==> config.mk <==
export PLATFORM = ihp-sg13g2
export DESIGN_NAME = paint_job_arbiter
export DESIGN_NICKNAME = d
export VERILOG_FILES = /design/src/rtl/paint_job_arbiter.sv
export SDC_FILE = /design/constraint.sdc
export NUM_CORES = 1
export LEC_CHECK = 0
export BUFFER_PORTS_ARGS = -buffer_cell sg13g2_buf_2
export CAP_MARGIN = 20
export CORE_MARGIN = 20
export CORE_UTILIZATION = 41
export CTS_BUF_LIST = sg13g2_buf_4
export CTS_CLUSTER_DIAMETER = 50
export DETAILED_ROUTE_END_ITERATION = 12
export MAX_ROUTING_LAYER = Metal4
export PLACE_DENSITY = 0.82
export SLEW_MARGIN = 30
export SYNTH_ARGS = -nofsm -noshare
export SYNTH_HDL_FRONTEND = slang
export SYNTH_SLANG_ARGS = --single-unit
export TNS_END_PERCENT = 100
==> constraint.sdc <==
create_clock -name Clck -period 1 [get_ports Clck]
set_input_delay 0.15 -clock Clck [delete_from_list [all_inputs] [get_ports Clck]]
set_output_delay 0.15 -clock Clck [all_outputs]
set_load 0.01 [all_outputs]
==> src/rtl/paint_job_arbiter.sv <==
// paint_job_arbiter: round-robin sharing of one rectangle/circle paint engine
// between NUM_REQ paint sequencers using a level req / pulsed ack handshake.
// Optional WAIT-state watchdog is built only when PAINT_ARB_TIMEOUT_EN is defined.
module paint_job_arbiter #(
    parameter int unsigned NUM_REQ    = 4,
    parameter int unsigned X_BITS     = 8,
    parameter int unsigned Y_BITS     = 7,
    parameter int unsigned COLOR_BITS = 3,
    parameter int unsigned CFG_BITS   = 3,
    parameter logic [15:0] TIMEOUT    = 16'hFFFF
) (
    input  logic                           Clck,
    input  logic                           Reset,
    input  logic [NUM_REQ-1:0]             req,
    input  logic [NUM_REQ*X_BITS-1:0]      req_x_start,
    input  logic [NUM_REQ*X_BITS-1:0]      req_x_end,
    input  logic [NUM_REQ*Y_BITS-1:0]      req_y_start,
    input  logic [NUM_REQ*Y_BITS-1:0]      req_y_end,
    input  logic [NUM_REQ*CFG_BITS-1:0]    req_cfg,
    input  logic [NUM_REQ*COLOR_BITS-1:0]  req_color,
    output logic [NUM_REQ-1:0]             req_ack,
    output logic [2:0]                     grant_id,
    output logic                           busy,
    output logic [X_BITS-1:0]              eng_x_start,
    output logic [X_BITS-1:0]              eng_x_end,
    output logic [Y_BITS-1:0]              eng_y_start,
    output logic [Y_BITS-1:0]              eng_y_end,
    output logic [CFG_BITS-1:0]            eng_cfg,
    output logic [COLOR_BITS-1:0]          eng_color,
    output logic                           eng_start,
    input  logic                           eng_done,
    output logic                           timeout_err
);

    localparam int unsigned ID_W  = 3;
    localparam int unsigned CNT_W = 16;

    typedef enum logic [1:0] {
        S_IDLE  = 2'd0,
        S_START = 2'd1,
        S_WAIT  = 2'd2,
        S_DONE  = 2'd3
    } state_t;

    state_t                  state, state_d;
    logic [ID_W-1:0]         last_grant, last_grant_d;
    logic [ID_W-1:0]         grant_id_d;
    logic [ID_W-1:0]         win_id;
    logic                    win_found;
    logic                    busy_d;
    logic                    eng_start_d;
    logic [NUM_REQ-1:0]      req_ack_d;
    logic [NUM_REQ-1:0]      grant_onehot;
    logic [X_BITS-1:0]       x_start_d, x_end_d, win_x_start, win_x_end;
    logic [Y_BITS-1:0]       y_start_d, y_end_d, win_y_start, win_y_end;
    logic [CFG_BITS-1:0]     cfg_d, win_cfg;
    logic [COLOR_BITS-1:0]   color_d, win_color;

`ifdef PAINT_ARB_TIMEOUT_EN
    logic [CNT_W-1:0]        wait_cnt, wait_cnt_d;
    logic                    timeout_err_d;
`else
    logic [CNT_W-1:0]        unused_timeout;
    assign unused_timeout = TIMEOUT;
    assign timeout_err    = 1'b0;
`endif

    // Round-robin pick: first set req above last_grant, else wrap to the lowest set req
    always_comb begin
        win_found = 1'b0;
        win_id    = '0;
        for (int i = 0; i < int'(NUM_REQ); i++) begin
            if (!win_found && req[i] && (i > int'(last_grant))) begin
                win_found = 1'b1;
                win_id    = ID_W'(i);
            end
        end
        for (int i = 0; i < int'(NUM_REQ); i++) begin
            if (!win_found && req[i] && (i <= int'(last_grant))) begin
                win_found = 1'b1;
                win_id    = ID_W'(i);
            end
        end
    end

    // Select the winner's job fields out of the flattened request buses
    always_comb begin
        win_x_start = '0;
        win_x_end   = '0;
        win_y_start = '0;
        win_y_end   = '0;
        win_cfg     = '0;
        win_color   = '0;
        for (int i = 0; i < int'(NUM_REQ); i++) begin
            if (win_id == ID_W'(i)) begin
                win_x_start = req_x_start[i*X_BITS +: X_BITS];
                win_x_end   = req_x_end[i*X_BITS +: X_BITS];
                win_y_start = req_y_start[i*Y_BITS +: Y_BITS];
                win_y_end   = req_y_end[i*Y_BITS +: Y_BITS];
                win_cfg     = req_cfg[i*CFG_BITS +: CFG_BITS];
                win_color   = req_color[i*COLOR_BITS +: COLOR_BITS];
            end
        end
    end

    // One-hot of the job currently owning the engine, used for the ack
    always_comb begin
        grant_onehot = '0;
        for (int i = 0; i < int'(NUM_REQ); i++) begin
            grant_onehot[i] = (grant_id == ID_W'(i));
        end
    end

    // Next-state and next-output logic; eng_* keep the last job while idle
    always_comb begin
        state_d      = state;
        last_grant_d = last_grant;
        grant_id_d   = grant_id;
        busy_d       = busy;
        eng_start_d  = 1'b0;
        req_ack_d    = '0;
        x_start_d    = eng_x_start;
        x_end_d      = eng_x_end;
        y_start_d    = eng_y_start;
        y_end_d      = eng_y_end;
        cfg_d        = eng_cfg;
        color_d      = eng_color;
`ifdef PAINT_ARB_TIMEOUT_EN
        wait_cnt_d    = wait_cnt;
        timeout_err_d = timeout_err;
`endif
        case (state)
            S_IDLE: begin
                if (win_found) begin
                    x_start_d   = win_x_start;
                    x_end_d     = win_x_end;
                    y_start_d   = win_y_start;
                    y_end_d     = win_y_end;
                    cfg_d       = win_cfg;
                    color_d     = win_color;
                    grant_id_d  = win_id;
                    busy_d      = 1'b1;
                    eng_start_d = 1'b1;
                    state_d     = S_START;
                end
            end
            S_START: begin
                state_d = S_WAIT;
`ifdef PAINT_ARB_TIMEOUT_EN
                wait_cnt_d = TIMEOUT;
`endif
            end
            S_WAIT: begin
                if (eng_done) begin
                    req_ack_d = grant_onehot;
                    state_d   = S_DONE;
                end
`ifdef PAINT_ARB_TIMEOUT_EN
                else if (wait_cnt == '0) begin
                    req_ack_d     = grant_onehot;
                    timeout_err_d = 1'b1;
                    state_d       = S_DONE;
                end else begin
                    wait_cnt_d = wait_cnt - CNT_W'(1);
                end
`endif
            end
            S_DONE: begin
                last_grant_d = grant_id;
                busy_d       = 1'b0;
                state_d      = S_IDLE;
            end
            default: state_d = S_IDLE;
        endcase
    end

    // State and registered outputs
    always_ff @(posedge Clck or negedge Reset) begin
        if (!Reset) begin
            state       <= S_IDLE;
            last_grant  <= ID_W'(NUM_REQ - 1);
            grant_id    <= '0;
            busy        <= 1'b0;
            eng_start   <= 1'b0;
            req_ack     <= '0;
            eng_x_start <= '0;
            eng_x_end   <= '0;
            eng_y_start <= '0;
            eng_y_end   <= '0;
            eng_cfg     <= '0;
            eng_color   <= '0;
        end else begin
            state       <= state_d;
            last_grant  <= last_grant_d;
            grant_id    <= grant_id_d;
            busy        <= busy_d;
            eng_start   <= eng_start_d;
            req_ack     <= req_ack_d;
            eng_x_start <= x_start_d;
            eng_x_end   <= x_end_d;
            eng_y_start <= y_start_d;
            eng_y_end   <= y_end_d;
            eng_cfg     <= cfg_d;
            eng_color   <= color_d;
        end
    end

`ifdef PAINT_ARB_TIMEOUT_EN
    // WAIT watchdog counter and sticky timeout flag
    always_ff @(posedge Clck or negedge Reset) begin
        if (!Reset) begin
            wait_cnt    <= '0;
            timeout_err <= 1'b0;
        end else begin
            wait_cnt    <= wait_cnt_d;
            timeout_err <= timeout_err_d;
        end
    end
`endif

endmodule

==> ihp-sg13g2_excerpts/config.mk <==
# Some lines of ihp-sg13g2/config.mk
# The design's config.mk overrides what is set with ?=.
export DONT_USE_CELLS += \
sg13g2_lgcp_1 \
sg13g2_sighold \
sg13g2_slgcp_1 \
sg13g2_dfrbp_2
export IO_PLACER_V ?= Metal2
export IO_PLACER_H ?= Metal3
export MIN_ROUTING_LAYER    ?= Metal2
export MAX_ROUTING_LAYER    ?= Metal5
==> ihp-sg13g2_excerpts/tech.lef <==
# Some lines of ihp-sg13g2/lef/sg13g2_tech.lef
LAYER Metal1
  TYPE ROUTING ;
  DIRECTION HORIZONTAL ;
  PITCH 0.42 ;
  WIDTH 0.16 ;
END Metal1
LAYER Metal2
  TYPE ROUTING ;
  DIRECTION VERTICAL ;
  PITCH 0.48 ;
  WIDTH 0.20 ;
END Metal2
LAYER Metal3
  TYPE ROUTING ;
  DIRECTION HORIZONTAL ;
  PITCH 0.42 ;
  WIDTH 0.20 ;
END Metal3
LAYER Metal4
  TYPE ROUTING ;
  DIRECTION VERTICAL ;
  PITCH 0.48 ;
  WIDTH 0.20 ;
END Metal4
LAYER Metal5
  TYPE ROUTING ;
  DIRECTION HORIZONTAL ;
  PITCH 0.42 ;
  WIDTH 0.20 ;
END Metal5
# Some lines of ihp-sg13g2/lef/sg13g2_stdcell.lef
SITE CoreSite
  CLASS CORE ;
  SIZE 0.48 BY 3.78 ;
END CoreSite
==> ihp-sg13g2_excerpts/setRC.tcl <==
# Some lines of ihp-sg13g2/setRC.tcl
# Resistance in kohm and capacitance in pF, per um of wire. Final timing uses extracted values instead.
set_layer_rc -layer Metal2 -resistance 2.53519E-03 -capacitance 1.69121E-04
set_layer_rc -layer Metal3 -resistance 1.54329E-03 -capacitance 1.82832E-04
set_layer_rc -layer Metal4 -resistance 6.31424E-04 -capacitance 1.66454E-04
set_layer_rc -layer Metal5 -resistance 6.84051E-04 -capacitance 8.57431E-05
set_wire_rc -signal -resistance 2.07259E-03 -capacitance 1.73072E-04
set_wire_rc -clock -resistance 2.48603E-03 -capacitance 1.44812E-04
==> ihp-sg13g2_excerpts/cells.lib <==
/* Excerpt of the cell library that the flow read, with its values unchanged. It holds, for a
   selection of cell families, the type with the most instances after synthesis (run 1). It also
   covers part of the worst setup path after synthesis (run 1). Delay tables are given for some arcs
   of that path, cut to the rows and columns near its slews and loads. Of an arc's conditions, only
   those that set its delay on the path are kept. Other cells, attributes and tables are omitted. */
/* ihp-sg13g2/lib/sg13g2_stdcell_typ_1p20V_25C.lib */
library (sg13g2_stdcell_typ_1p20V_25C) {
  delay_model : table_lookup;
  capacitive_load_unit (1,pf);
  leakage_power_unit : "1pW";
  time_unit : "1ns";
  voltage_unit : "1V";
  nom_temperature : 25;
  nom_voltage : 1.2;
  operating_conditions (sg13g2_stdcell_typ_1p20V_25C) {
    process : 1;
    temperature : 25;
    voltage : 1.2;
  }
  lu_table_template (TIMING_DELAY_7x7ds1) {
    variable_1 : input_net_transition;
    variable_2 : total_output_net_capacitance;
  }
  cell (sg13g2_a221oi_1) {
    area : 14.5152;
    pin (Y) {
      direction : "output";
      function : "!((A1*A2)+(B1*B2)+C1)";
      timing () {
        related_pin : "A2";
        timing_sense : negative_unate;
        timing_type : combinational;
        when : "(A1 * B1 * !B2 * !C1)";
        cell_rise (TIMING_DELAY_7x7ds1) {
          index_1 ("0.0186, 0.0966");
          index_2 ("0.001, 0.0234, 0.039");
          values ( \
            "0.118621, 0.318279, 0.455509", \
            "0.148888, 0.349803, 0.48724" \
          );
        }
      }
    }
    pin (A1) {
      direction : "input";
      capacitance : 0.00296655;
    }
    pin (A2) {
      direction : "input";
      capacitance : 0.00300247;
    }
    pin (B1) {
      direction : "input";
      capacitance : 0.00292453;
    }
    pin (B2) {
      direction : "input";
      capacitance : 0.00302059;
    }
    pin (C1) {
      direction : "input";
      capacitance : 0.0028559;
    }
  }
  cell (sg13g2_a22oi_1) {
    area : 10.8486;
    cell_leakage_power : 138.865;
    pin (Y) {
      direction : "output";
      function : "!((A1*A2)+(B1*B2))";
    }
    pin (A1) {
      direction : "input";
      capacitance : 0.00310361;
    }
    pin (A2) {
      direction : "input";
      capacitance : 0.00309569;
    }
    pin (B1) {
      direction : "input";
      capacitance : 0.00303787;
    }
    pin (B2) {
      direction : "input";
      capacitance : 0.00301539;
    }
  }
  cell (sg13g2_buf_16) {
    area : 45.36;
    pin (X) {
      direction : "output";
      function : "A";
      timing () {
        related_pin : "A";
        timing_sense : positive_unate;
        timing_type : combinational;
        cell_fall (TIMING_DELAY_7x7ds1) {
          index_1 ("0.0186, 0.0966");
          index_2 ("0.001, 0.3744");
          values ( \
            "0.0631229, 0.12956", \
            "0.100157, 0.167888" \
          );
        }
      }
    }
    pin (A) {
      direction : "input";
      capacitance : 0.0170499;
    }
  }
  cell (sg13g2_buf_8) {
    area : 23.5872;
    cell_leakage_power : 692.69;
    pin (X) {
      direction : "output";
      function : "A";
    }
    pin (A) {
      direction : "input";
      capacitance : 0.00856578;
    }
  }
  cell (sg13g2_dfrbpq_1) {
    area : 48.9888;
    cell_leakage_power : 510.516;
    pin (Q) {
      direction : "output";
      function : "IQ";
      timing () {
        related_pin : "CLK";
        timing_sense : non_unate;
        timing_type : rising_edge;
        cell_rise (TIMING_DELAY_7x7ds1) {
          index_1 ("0.0186, 0.0966, 0.174");
          index_2 ("0.0234, 0.039");
          values ( \
            "0.221556, 0.264872", \
            "0.259702, 0.303134", \
            "0.28525, 0.328671" \
          );
        }
      }
    }
    pin (CLK) {
      direction : "input";
      capacitance : 0.00276968;
    }
    pin (D) {
      direction : "input";
      capacitance : 0.00141962;
    }
    pin (RESET_B) {
      direction : "input";
      capacitance : 0.00508666;
    }
    ff (IQ,IQN) {
      clear : "RESET_B'";
      clocked_on : "CLK";
      next_state : "D";
    }
  }
  cell (sg13g2_inv_1) {
    area : 5.4432;
    cell_leakage_power : 63.0032;
    pin (Y) {
      direction : "output";
      function : "!(A)";
    }
    pin (A) {
      direction : "input";
      capacitance : 0.00286745;
    }
  }
  cell (sg13g2_nor2_1) {
    area : 7.2576;
    pin (Y) {
      direction : "output";
      function : "!(A+B)";
      timing () {
        related_pin : "B";
        timing_sense : negative_unate;
        timing_type : combinational;
        cell_fall (TIMING_DELAY_7x7ds1) {
          index_1 ("0.0966, 0.174");
          index_2 ("0.001, 0.0234");
          values ( \
            "0.0431965, 0.119781", \
            "0.0545436, 0.154157" \
          );
        }
      }
    }
    pin (A) {
      direction : "input";
      capacitance : 0.00304068;
    }
    pin (B) {
      direction : "input";
      capacitance : 0.00291906;
    }
  }
  cell (sg13g2_o21ai_1) {
    area : 9.072;
    cell_leakage_power : 126.64;
    pin (Y) {
      direction : "output";
      function : "!((A1+A2)*B1)";
    }
    pin (A1) {
      direction : "input";
      capacitance : 0.00337155;
    }
    pin (A2) {
      direction : "input";
      capacitance : 0.0033406;
    }
    pin (B1) {
      direction : "input";
      capacitance : 0.00320963;
    }
  }
}
== The excerpt's cells in the synthesized netlist (run 1) ==
{| class="wikitable"
|+ Cells by type
! library cell !! number !! area (µm²)
|-
| a22oi_1 || 73 || 791.9
|-
| dfrbpq_1 || 48 || 2351.5
|-
| inv_1 || 42 || 228.6
|-
| a221oi_1 || 36 || 522.5
|-
| o21ai_1 || 13 || 117.9
|-
| buf_8 || 11 || 259.5
|-
| nor2_1 || 6 || 43.5
|-
| buf_16 || 3 || 136.1
|-
| types not in the excerpt (18) || 37 || 368.3
|-
| total || 269 || 4819.9
|}

== Cell delays on the worst setup path before layout (run 1) ==
No wires, ideal clock.

* Path type: register -> register
* Clock arrival at the launching flip-flop: 0.0000 ns

{| class="wikitable"
|+ Arc by arc
! library cell !! pins !! edges !! input transition (ns) !! fanout !! load (pF) !! cell delay (ns) !! output arrival (ns)
|-
| dfrbpq_1 || CLK to Q || rise to rise || 0.0000 || 8 || 0.0252 || 0.2176 || 0.2176
|-
| nor2_1 || B to Y || rise to fall || 0.1106 || 2 || 0.0062 || 0.0640 || 0.2816
|-
| a22oi_1 || A2 to Y || fall to rise || 0.0444 || 1 || 0.0060 || 0.1005 || 0.3821
|-
| nand2_2 || B to Y || rise to fall || 0.0911 || 1 || 0.0084 || 0.0738 || 0.4559
|-
| buf_8 || A to X || fall to fall || 0.0472 || 9 || 0.0680 || 0.1004 || 0.5563
|-
| buf_16 || A to X || fall to fall || 0.0414 || 10 || 0.0295 || 0.0791 || 0.6354
|-
| a221oi_1 || A2 to Y || fall to rise || 0.0223 || 1 || 0.0031 || 0.1386 || 0.7740
|-
| a22oi_1 || B2 to Y || rise to fall || 0.1080 || 1 || 0.0014 || 0.0641 || 0.8381
|}

* Arrival: 0.8381 ns
* Data required time: 0.8701 ns
* Setup slack: 0.0320 ns

==> results_dict.tcl, run 1 <==
set metrics [dict create \
    reg2reg_slack_ns -0.12 \
    setup_viol 38 \
    synth_warn 1 \
    crit-reg2reg-capture "eng_x_start[5]" \
    place.port_buffers 194 \
    critical_path_arrival_ns 1.21 \
    track_usage 0.1379 \
    reg_to_reg_startpoint "last_grant[1]" \
    dp_hpwl_um 13670 \
    power_frac_clock 0.080 \
    final_worst_path_period_need_ns 1.116 \
    vdd_ir_drop_max_uv 16140 \
    critical_path.top_delay_family "compound AO/OA/AOI/OAI gates" \
    num_antenna_cells 0 \
    maxClockFrequency_ghz 0.8963 \
    synth_cell_type_count 26 \
    post_drt_wl_per_cell_um 30.78 \
    leakage_nw 290.4 \
    worst_skew_pair.late_latency_ns 0.23 \
    sequential_power_share 0.457 \
    rsz_0062_raised_after_global_routing "yes" \
    cp_num_buf_inv 2 \
    gr-total-overflow 0 \
    hold_path_depth 3 \
    stdcell_area_um2 7464 \
    routabilityCongestion 0.7517 \
    result_of_the_run "finished with violations" \
    fin_setup_tns_ns -3.106 \
    cpMaxStageDelayCell "sg13g2_dfrbpq_2" \
    synth.top_cells.by_area "sg13g2_dfrbpq_1 49%, sg13g2_a22oi_1 16%, sg13g2_a221oi_1 11%" \
    flop_and_latch_count_out_of_synthesis 48 \
    postPlaceCellArea_um2 7000 \
    path_cells "nor2_2 > a22oi_1 > nand2_2 > buf_4 > buf_4 > a221oi_1 > a22oi_1" \
    tritoncts.num_buffers 9 \
    cp-startpoint "last_grant[1]" \
    netlist.area_leader.share 0.4879 \
    p_comb_frac 0.462 \
    finalHoldViolations 0 \
    cts-htree-levels 3 \
    violations "setup timing" \
    rows 27 \
    detailroute.via_count 3295 \
    drcViolationCount 0 \
    synth_area_leader_cell "sg13g2_dfrbpq_1" \
    cp.required_ns 1.09 \
    hold_path.startpoint "req_x_start[31]" \
    finClkSkew_ns 0.008308 \
    initial_antenna_violation_count 0 \
    critical_path.startpoint_type "register" \
    internal-power_mw 6.395 \
    layout-area-overhead-vs-synth_pct 54.78 \
    cts.reportedPaths.clkPinSlew_ns 0.05 \
    final.setup.worst_slack_ns -0.1157 \
    pin_count_of_the_biggest_net_entering_global_routing 9 \
    drt_total_wl_um 16590 \
    die-area_um2 22040 \
    nNetsFinal 692 \
    hold_class "input pin to register" \
    tightestPinTransition_ns 0.2461 \
    clock_tree.root_cell "sg13g2_buf_4" \
    synth_area_per_cell_um2 17.93 \
    critical-path-max-stage-delay_ns 0.24 \
    placeableCoreArea_um2 11020 \
    net-switching-power_mw 2.797 \
    initial_core_util 0.4375 \
    criticalPathCategory "register to register" \
    grt_pass1_vias 3368 \
    slew-limit-headroom 0.9019 \
    cts_buffer_depth 2 \
    routed_via_density 6.113 \
    synthCells 269 \
    worst-path-stages 7 \
    initialDrtViolationCount 273 \
    worst_r2r_path_depth 7 \
    ant_nets_after_route 0 \
    timing.max_cap.violations 0 \
    design.portCount 197 \
    die_y_um 148.5 \
    fraction_of_the_yosys_area_taken_by_sequential_cells 0.4879 \
    power-per-cell-area_nw_per_um2 1232 \
    finalCritPeriodShare 1.116 \
    firstDrtPassIters 4 \
    layout_cell_share_with_drive_strength_beyond_1 0.4861 \
    die-width_um 148.5 \
    drv_slew 0 \
    path_max_fanout 8 \
    clock_sinks 48 \
    well_tap_count 0 \
    endpoint_kind "register" \
    synthesis.area_um2 4823 \
    grt_pass1_wl_um 24200 \
    number_of_max_fanout_violations_in_the_final_report 0 \
    switching_share 0.3043 \
    clock_tree_from_tritoncts "done" \
    hold_end "eng_x_start[7]" \
]
## cell families after synthesis
| family | count (synthesis) | synth area share |
|---|---|---|
| buffers and inverters | 68 | 0.1525 |
| DFF | 48 | 0.4879 |
| other | 1 | 0.001506 |
| and+or+nand+nor | 26 | 0.05120 |
| xor gates and xnor gates | 1 | 0.003012 |
| AOI/OAI and AO/OA | 125 | 0.3040 |
## registers in the layout, indices dropped and copies added (netlist names)
| signal | cells |
|---|---|
| busy | 1 |
| eng_cfg | 3 |
| eng_color | 3 |
| eng_start | 1 |
| eng_x_end | 8 |
| eng_x_start | 8 |
| eng_y_end | 7 |
| eng_y_start | 7 |
| grant_id | 2 |
| last_grant | 2 |
| req_ack | 4 |
| state | 2 |
## per-layer routing
layer,GRT usage,wire length [um],up-vias
Metal1,-,-,1617
Metal2,0.2677,8969,1534
Metal3,0.1424,6830,144
Metal4,0.002326,787,0
Metal5,-,0,-
## per-stage QoR
stage               cells  setup slack, ns  power (mW)  utilization  hold WS (ns)
global route          539          -0.1672       9.692       0.6772        0.1103
CTS                   535          -0.1008       9.020       0.6654        0.1169
floorplan             270          0.03199       6.296            -        0.2470
detailed placement    518          -0.1529       8.013       0.6351        0.2872
global placement      518         -0.08539       7.862       0.6351        0.2848
finish                539          -0.1157       9.193       0.6772        0.1322
## repair_timing
item                                    in CTS  in global routing
resized for setup                           18                 12
setup buffers                                8                  4
pin swaps                                   43                 31
endpoints found under the setup margin      38                 38
hold buffers                                 0                  0
## worst max path at each step
stage / to / slack, ns
3_5_place_dp: eng_x_start[5] / -0.15
3_3_place_gp: eng_x_end[6] / -0.09
4_1_cts: eng_y_start[5] / -0.10
5_1_grt: eng_y_start[3] / -0.17
2_1_floorplan: eng_cfg[0] / 0.03
6_report: eng_x_start[5] / -0.12
## cell type report
| type | instances | area [um2] |
|---|---|---|
| multi-input cells | 152 | 1738 |
| clock buffers | 9 | 130.6 |
| inverters | 42 | 228.6 |
| fillers | 531 | 3558 |
| repair buffers | 286 | 2997 |
| flip-flops and latches | 48 | 2355 |
| tie cells | 2 | 14.52 |
## power by group through the flow
stage               clock (mW)  sequential, mW  combinational (mW)
floorplan                    0            4.32                1.98
global placement             0            4.18                3.68
detailed placement           0            4.22                3.79
CTS                      0.764            4.20                4.05
global route             0.823            4.27                4.60
finish                   0.740            4.20                4.25
## cell usage after synthesis, drive strengths merged
cell,instances
a22oi,73
dfrbpq,48
inv,42
a221oi,36
buf,26
o21ai,13
nor2,7
nand2,5
nor3,5
a21oi,3
nand2b,3
nor2b,3
nand3,1
nand3b,1
nor4,1
tielo,1
xor2,1
## layout by cell type (no fill, tap or decap), types with 4 or more instances in the layout
cell type / n
sg13g2_nor2_1: 5
sg13g2_nand2_1: 4
sg13g2_nor3_1: 5
sg13g2_a22oi_1: 73
sg13g2_buf_8: 24
sg13g2_dfrbpq_1: 46
sg13g2_a221oi_1: 36
sg13g2_buf_4: 20
sg13g2_buf_2: 206
sg13g2_o21ai_1: 13
sg13g2_inv_1: 42
sg13g2_buf_1: 43
## worst min-delay path, cell delays in order
cell            delay [ns]
sg13g2_buf_2          0.06
sg13g2_a22oi_1        0.06
sg13g2_a22oi_1        0.05
Power figures use the tool's default switching activity.
==> inputs of run 2 (changes only) <==
- CORE_UTILIZATION: 41 -> 45
- PLACE_DENSITY: 0.82 -> 0.85
- SKIP_LAST_GASP: unset -> 1
- clock period: 1 -> 1.25 ns (I/O delays scaled with it)
==> run 2 against run 1 <==
  * The flow now finishes without violations
  * Register-to-register slack improved by 0.22 ns
  * Global-route usage grew 0.12 points
  * Cell area shrank 9.7%
  * Combinational power down 36%
  * Clock skew is essentially flat
==> results_dict.tcl, run 2 (synthesis gave the netlist of run 1 again) <==
set metrics [dict create \
    result_of_the_run "completed" \
    layout_cell_share_with_drive_strength_beyond_1 0.4603 \
    pin_count_of_the_biggest_net_entering_global_routing 9 \
    path_max_fanout 8 \
    final_core_util 0.6649 \
    power-per-cell-area_nw_per_um2 986.6 \
    grt_pass1_wl_um 22240 \
    placeableCoreArea_um2 10140 \
    tritoncts.num_buffers 9 \
    rows 26 \
    finClkSkew_ns 0.008076 \
    setup_viol 0 \
    cts_buffer_depth 2 \
    leakage_nw 263.1 \
    hold_class "input pin to register" \
    holdBufCountCts 0 \
    worst_skew_pair.late_latency_ns 0.23 \
    endpoint_kind "register" \
    vdd_ir_drop_max_uv 13510 \
    routed_via_density 5.976 \
    finalCritPeriodShare 0.9195 \
    clock_tree_from_tritoncts "done" \
    drcViolationCount 0 \
    cp.required_ns 1.35 \
    timing.max_cap.violations 0 \
    criticalPathCategory "register to register" \
    num_antenna_cells 0 \
    routabilityCongestion 0.7602 \
    clock_sinks 48 \
    nNetsFinal 657 \
    dp_hpwl_um 13230 \
    grt_pass1_vias 3131 \
    maxClockFrequency_ghz 0.8700 \
    gr-total-overflow 0 \
    cts.reportedPaths.clkPinSlew_ns 0.05 \
    stdcell_area_um2 6744 \
    cts-htree-levels 3 \
    detailroute.via_count 3012 \
    die-area_um2 20600 \
    postPlaceCellArea_um2 6586 \
    layout.cells.most_common_list "208 x sg13g2_buf_2, 73 x sg13g2_a22oi_1, 46 x sg13g2_dfrbpq_1" \
    track_usage 0.1391 \
    well_tap_count 0 \
    place.port_buffers 194 \
    ant_nets_after_route 0 \
    layout-area-overhead-vs-synth_pct 39.84 \
    post_drt_wl_per_cell_um 30.76 \
    initialDrtViolationCount 294 \
    drt_total_wl_um 15500 \
    drv_slew 0 \
    final_worst_path_period_need_ns 1.149 \
    mostFrequentLayoutCell "sg13g2_buf_2" \
    layout.filler_cells 506 \
    fin_setup_tns_ns 0 \
    critical_path_arrival_ns 1.25 \
    firstDrtPassIters 4 \
    die_y_um 143.5 \
    reg.largest.list "eng_x_end x8, eng_x_start x8" \
    slew-limit-headroom 0.8970 \
    design.portCount 197 \
    finalHoldViolations 0 \
    finalPower_mw 6.653 \
    number_of_max_fanout_violations_in_the_final_report 0 \
    rsz_0062_raised_after_global_routing "no" \
    clock_tree.root_cell "sg13g2_buf_4" \
    tightestPinTransition_ns 0.2582 \
    die-width_um 143.5 \
    initial_antenna_violation_count 0 \
    critical_path.startpoint_type "register" \
    initial_core_util 0.4755 \
]
[run 2: cell types whose count changed in the layout (fill, tap and decap cells not counted)]
cell	change
sg13g2_a21oi_2	-1
sg13g2_nor2_2	-1
sg13g2_buf_4	-8
sg13g2_a21oi_1	+1
sg13g2_buf_8	-20
sg13g2_buf_1	-7
sg13g2_buf_2	+2
sg13g2_buf_16	-2
sg13g2_nor2_1	+1
[run 2: worst max-delay path: stages, from the launching register on]
cell and delay [ns]:
sg13g2_dfrbpq_2 0.23, sg13g2_nor2_1 0.06, sg13g2_a22oi_1 0.11, sg13g2_nand2_2 0.07
sg13g2_buf_1 0.13, sg13g2_buf_2 0.15, sg13g2_a221oi_1 0.19, sg13g2_a22oi_1 0.09
[run 2: per-stage QoR]
| stage | instances | setup WS [ns] | hold WS [ns] |
|---|---|---|---|
| 6_report | 504 | 0.1006 | 0.1592 |
| 5_1_grt | 504 | 0.009142 | 0.1450 |
| 4_1_cts | 503 | 0.04435 | 0.1498 |
| 3_5_place_dp | 494 | 0.007480 | 0.2894 |
| 3_3_place_gp | 494 | 0.08235 | 0.2852 |
| 2_1_floorplan | 270 | 0.2820 | 0.2776 |
[run 2: where the power goes]
group	switching [mW]	internal, mW
clock network	0.315	0.265
logic	1.48	1.23
registers	0.278	3.08
total	2.08	4.58
[run 2: final timing paths]
| kind | start | to | slack [ns] | cells after the start |
|---|---|---|---|---|
| worst min register to register | eng_x_start[0] | eng_x_start[0] | 0.30 | 2 |
| worst min-delay path | req_y_end[26] | eng_y_end[5] | 0.16 | 3 |
| worst max-delay path | last_grant[1] | eng_x_start[1] | 0.10 | 7 |
| worst max register to register | last_grant[1] | eng_x_start[1] | 0.10 | 7 |
| max in group asynchronous | Reset | eng_color[2] | 0.65 | 3 |
| min in group asynchronous | Reset | eng_y_end[0] | 0.21 | 1 |
[run 2: per-layer routing]
layer	part of all wire	routed length, um	global-route usage
Metal3	0.42	6551	0.1475
Metal4	0.031	477	0
Metal5	0	0	-
Metal2	0.55	8475	0.2671
[run 2: repair_timing]
| action | in CTS | in global routing |
|---|---|---|
| setup buffers | 0 | 1 |
| resized for setup | 0 | 2 |
| endpoints found under the setup margin | 0 | 31 |
[run 2: final cells by class]
| class | instances | area [um2] | share of cell area |
|---|---|---|---|
| flip-flops and latches | 48 | 2355 | 0.3492 |
| tie cells | 2 | 14.52 | 0.002152 |
| repair buffers | 251 | 2286 | 0.3390 |
| inverters | 42 | 228.6 | 0.03390 |
| clock buffers | 9 | 130.6 | 0.01937 |
| multi-input cells | 152 | 1729 | 0.2564 |
==> inputs of run 3 (changes only) <==
- MAX_ROUTING_LAYER: Metal4 -> unset
==> run 3 against run 2 <==
  * Clock-buffer cell count stayed put
  * Sequential power hardly changed
  * Wire length hardly changed
  * Clock power hardly changed
  * Worst hold slack gained 0.0013 ns
  * Setup slack got worse by 0.0031 ns
  * Cell area unchanged
  * Utilization stayed put
  * Die area unchanged
  * Flip-flop and latch count did not move
  * Global-route usage is 3.9 points lower
==> results_dict.tcl, run 3 (synthesis gave the netlist of run 1 again) <==
set metrics [dict create \
    tritoncts.num_buffers 9 \
    endpoint_kind "register" \
    drcViolationCount 0 \
    clock_tree.root_cell "sg13g2_buf_4" \
    criticalPathCategory "register to register" \
    routabilityCongestion 0.6037 \
    hold_end "eng_y_end[5]" \
    critical_path_arrival_ns 1.25 \
    reg.largest.list "eng_x_end x8, eng_x_start x8" \
    cp-startpoint "last_grant[1]" \
    cts-htree-levels 3 \
    num_antenna_cells 0 \
    worst_skew_pair.late_latency_ns 0.23 \
    pin_count_of_the_biggest_net_entering_global_routing 9 \
    postPlaceCellArea_um2 6586 \
    dp_hpwl_um 13230 \
    rows 26 \
    final_worst_path_period_need_ns 1.153 \
    hold_path_depth 3 \
    nNetsFinal 657 \
    grt_pass1_vias 3108 \
    place.port_buffers 194 \
    p_comb_frac 0.408 \
    power_frac_clock 0.087 \
    vdd_ir_drop_max_uv 13450 \
    tightestPinTransition_ns 0.2487 \
    layout.cells.most_common_list "208 x sg13g2_buf_2, 73 x sg13g2_a22oi_1, 46 x sg13g2_dfrbpq_1" \
    detailroute.via_count 3035 \
    rsz_0062_raised_after_global_routing "no" \
    placeableCoreArea_um2 10140 \
    finalPower_mw 6.659 \
    wl_metal4_um 532 \
    metal3RoutedLength_um 6628 \
    timing.max_cap.violations 0 \
    drt_total_wl_um 15510 \
    initial_antenna_violation_count 0 \
    result_of_the_run "completed" \
    switching_share 0.3126 \
    routed_via_density 6.022 \
    die-width_um 143.5 \
    post_drt_wl_per_cell_um 30.77 \
    maxClockFrequency_ghz 0.8676 \
    cts_buffer_depth 2 \
    finalCritPeriodShare 0.9220 \
    stdcell_area_um2 6744 \
    clock_sinks 48 \
    initialDrtViolationCount 307 \
    critical_path.startpoint_type "register" \
    reg_to_reg_startpoint "last_grant[1]" \
    number_of_max_fanout_violations_in_the_final_report 0 \
    layout-area-overhead-vs-synth_pct 39.84 \
    grt_pass1_wl_um 22180 \
    die-area_um2 20600 \
    sequential_power_share 0.505 \
    clock_tree_from_tritoncts "done" \
    hold_class "input pin to register" \
    setup_viol 0 \
    drv_slew 0 \
    internal-power_mw 4.577 \
    track_usage 0.1002 \
    net-switching-power_mw 2.082 \
    cp.required_ns 1.35 \
    well_tap_count 0 \
    hold_path.startpoint "req_y_end[26]" \
    firstDrtPassIters 4 \
    die_y_um 143.5 \
    finalHoldViolations 0 \
    cts.reportedPaths.clkPinSlew_ns 0.05 \
    design.portCount 197 \
    reg2reg_slack_ns 0.1 \
    fin_setup_tns_ns 0 \
    path_max_fanout 8 \
    initial_core_util 0.4755 \
    finClkSkew_ns 0.009000 \
    slew-limit-headroom 0.9008 \
    leakage_nw 263.1 \
    layout_cell_share_with_drive_strength_beyond_1 0.4603 \
    power-per-cell-area_nw_per_um2 987.3 \
    worst_r2r_path_depth 7 \
    gr-total-overflow 0 \
    ant_nets_after_route 0 \
    crit-reg2reg-capture "eng_x_start[1]" \
    metal2_length_um 8347 \
    mostFrequentLayoutCell "sg13g2_buf_2" \
]
[run 3: cell counts in the layout (fill, tap and decap cells not counted)]
Identical to the previous run, type by type.
[run 3: worst max-delay path, cell delays in order (launching register included)]
cell	delay [ns]
sg13g2_dfrbpq_2	0.23
sg13g2_nor2_1	0.06
sg13g2_a22oi_1	0.11
sg13g2_nand2_2	0.07
sg13g2_buf_1	0.13
sg13g2_buf_2	0.15
sg13g2_a221oi_1	0.19
sg13g2_a22oi_1	0.09
[run 3: worst max path at each step]
stage | endpoint | slack, ns | cells after the start
final | eng_x_start[1] | 0.1 | 7
after detailed placement | eng_x_end[2] | 0.007 | 7
after global placement | grant_id[1] | 0.08 | 9
after CTS | eng_x_start[1] | 0.04 | 7
after floorplan | eng_cfg[0] | 0.28 | 7
after global routing | eng_x_start[1] | 0.008 | 7
[run 3: final cells by class]
| class | count | area (um2) |
|---|---|---|
| fillers | 506 | 3398 |
| repair buffers | 251 | 2286 |
| multi-input cells | 152 | 1729 |
| tie cells | 2 | 14.52 |
| flip-flops and latches | 48 | 2355 |
| clock buffers | 9 | 130.6 |
| inverters | 42 | 228.6 |
[run 3: power groups by stage]
stage,combinational (mW),clock [mW],sequential [mW]
after CTS,2.69,0.593,3.36
final,2.72,0.581,3.36
after floorplan,1.58,0,3.45
after detailed placement,2.68,0,3.38
after global routing,2.98,0.651,3.42
after global placement,2.56,0,3.36
[run 3: timing repair]
| item | in CTS | in global routing |
|---|---|---|
| setup endpoints to repair | 0 | 32 |
| resized for setup | 0 | 2 |
| setup buffers | 0 | 1 |
| hold buffers | 0 | 0 |
[run 3: metal layers]
metal | global-route usage | up-vias | part of all wire
Metal5 | 0 | - | 0
Metal3 | 0.1473 | 109 | 0.43
Metal1 | - | 1542 | -
Metal4 | 0 | 0 | 0.034
Metal2 | 0.2680 | 1384 | 0.54
[run 3: per-stage QoR]
stage	hold WS, ns	setup slack [ns]	std cells	util
final	0.1604	0.09746	504	0.6649
after global routing	0.1452	0.007528	504	0.6649
after CTS	0.1498	0.04435	503	0.6623
after detailed placement	0.2894	0.007480	494	0.6494
after global placement	0.2852	0.08235	494	0.6494
after floorplan	0.2776	0.2820	270	-
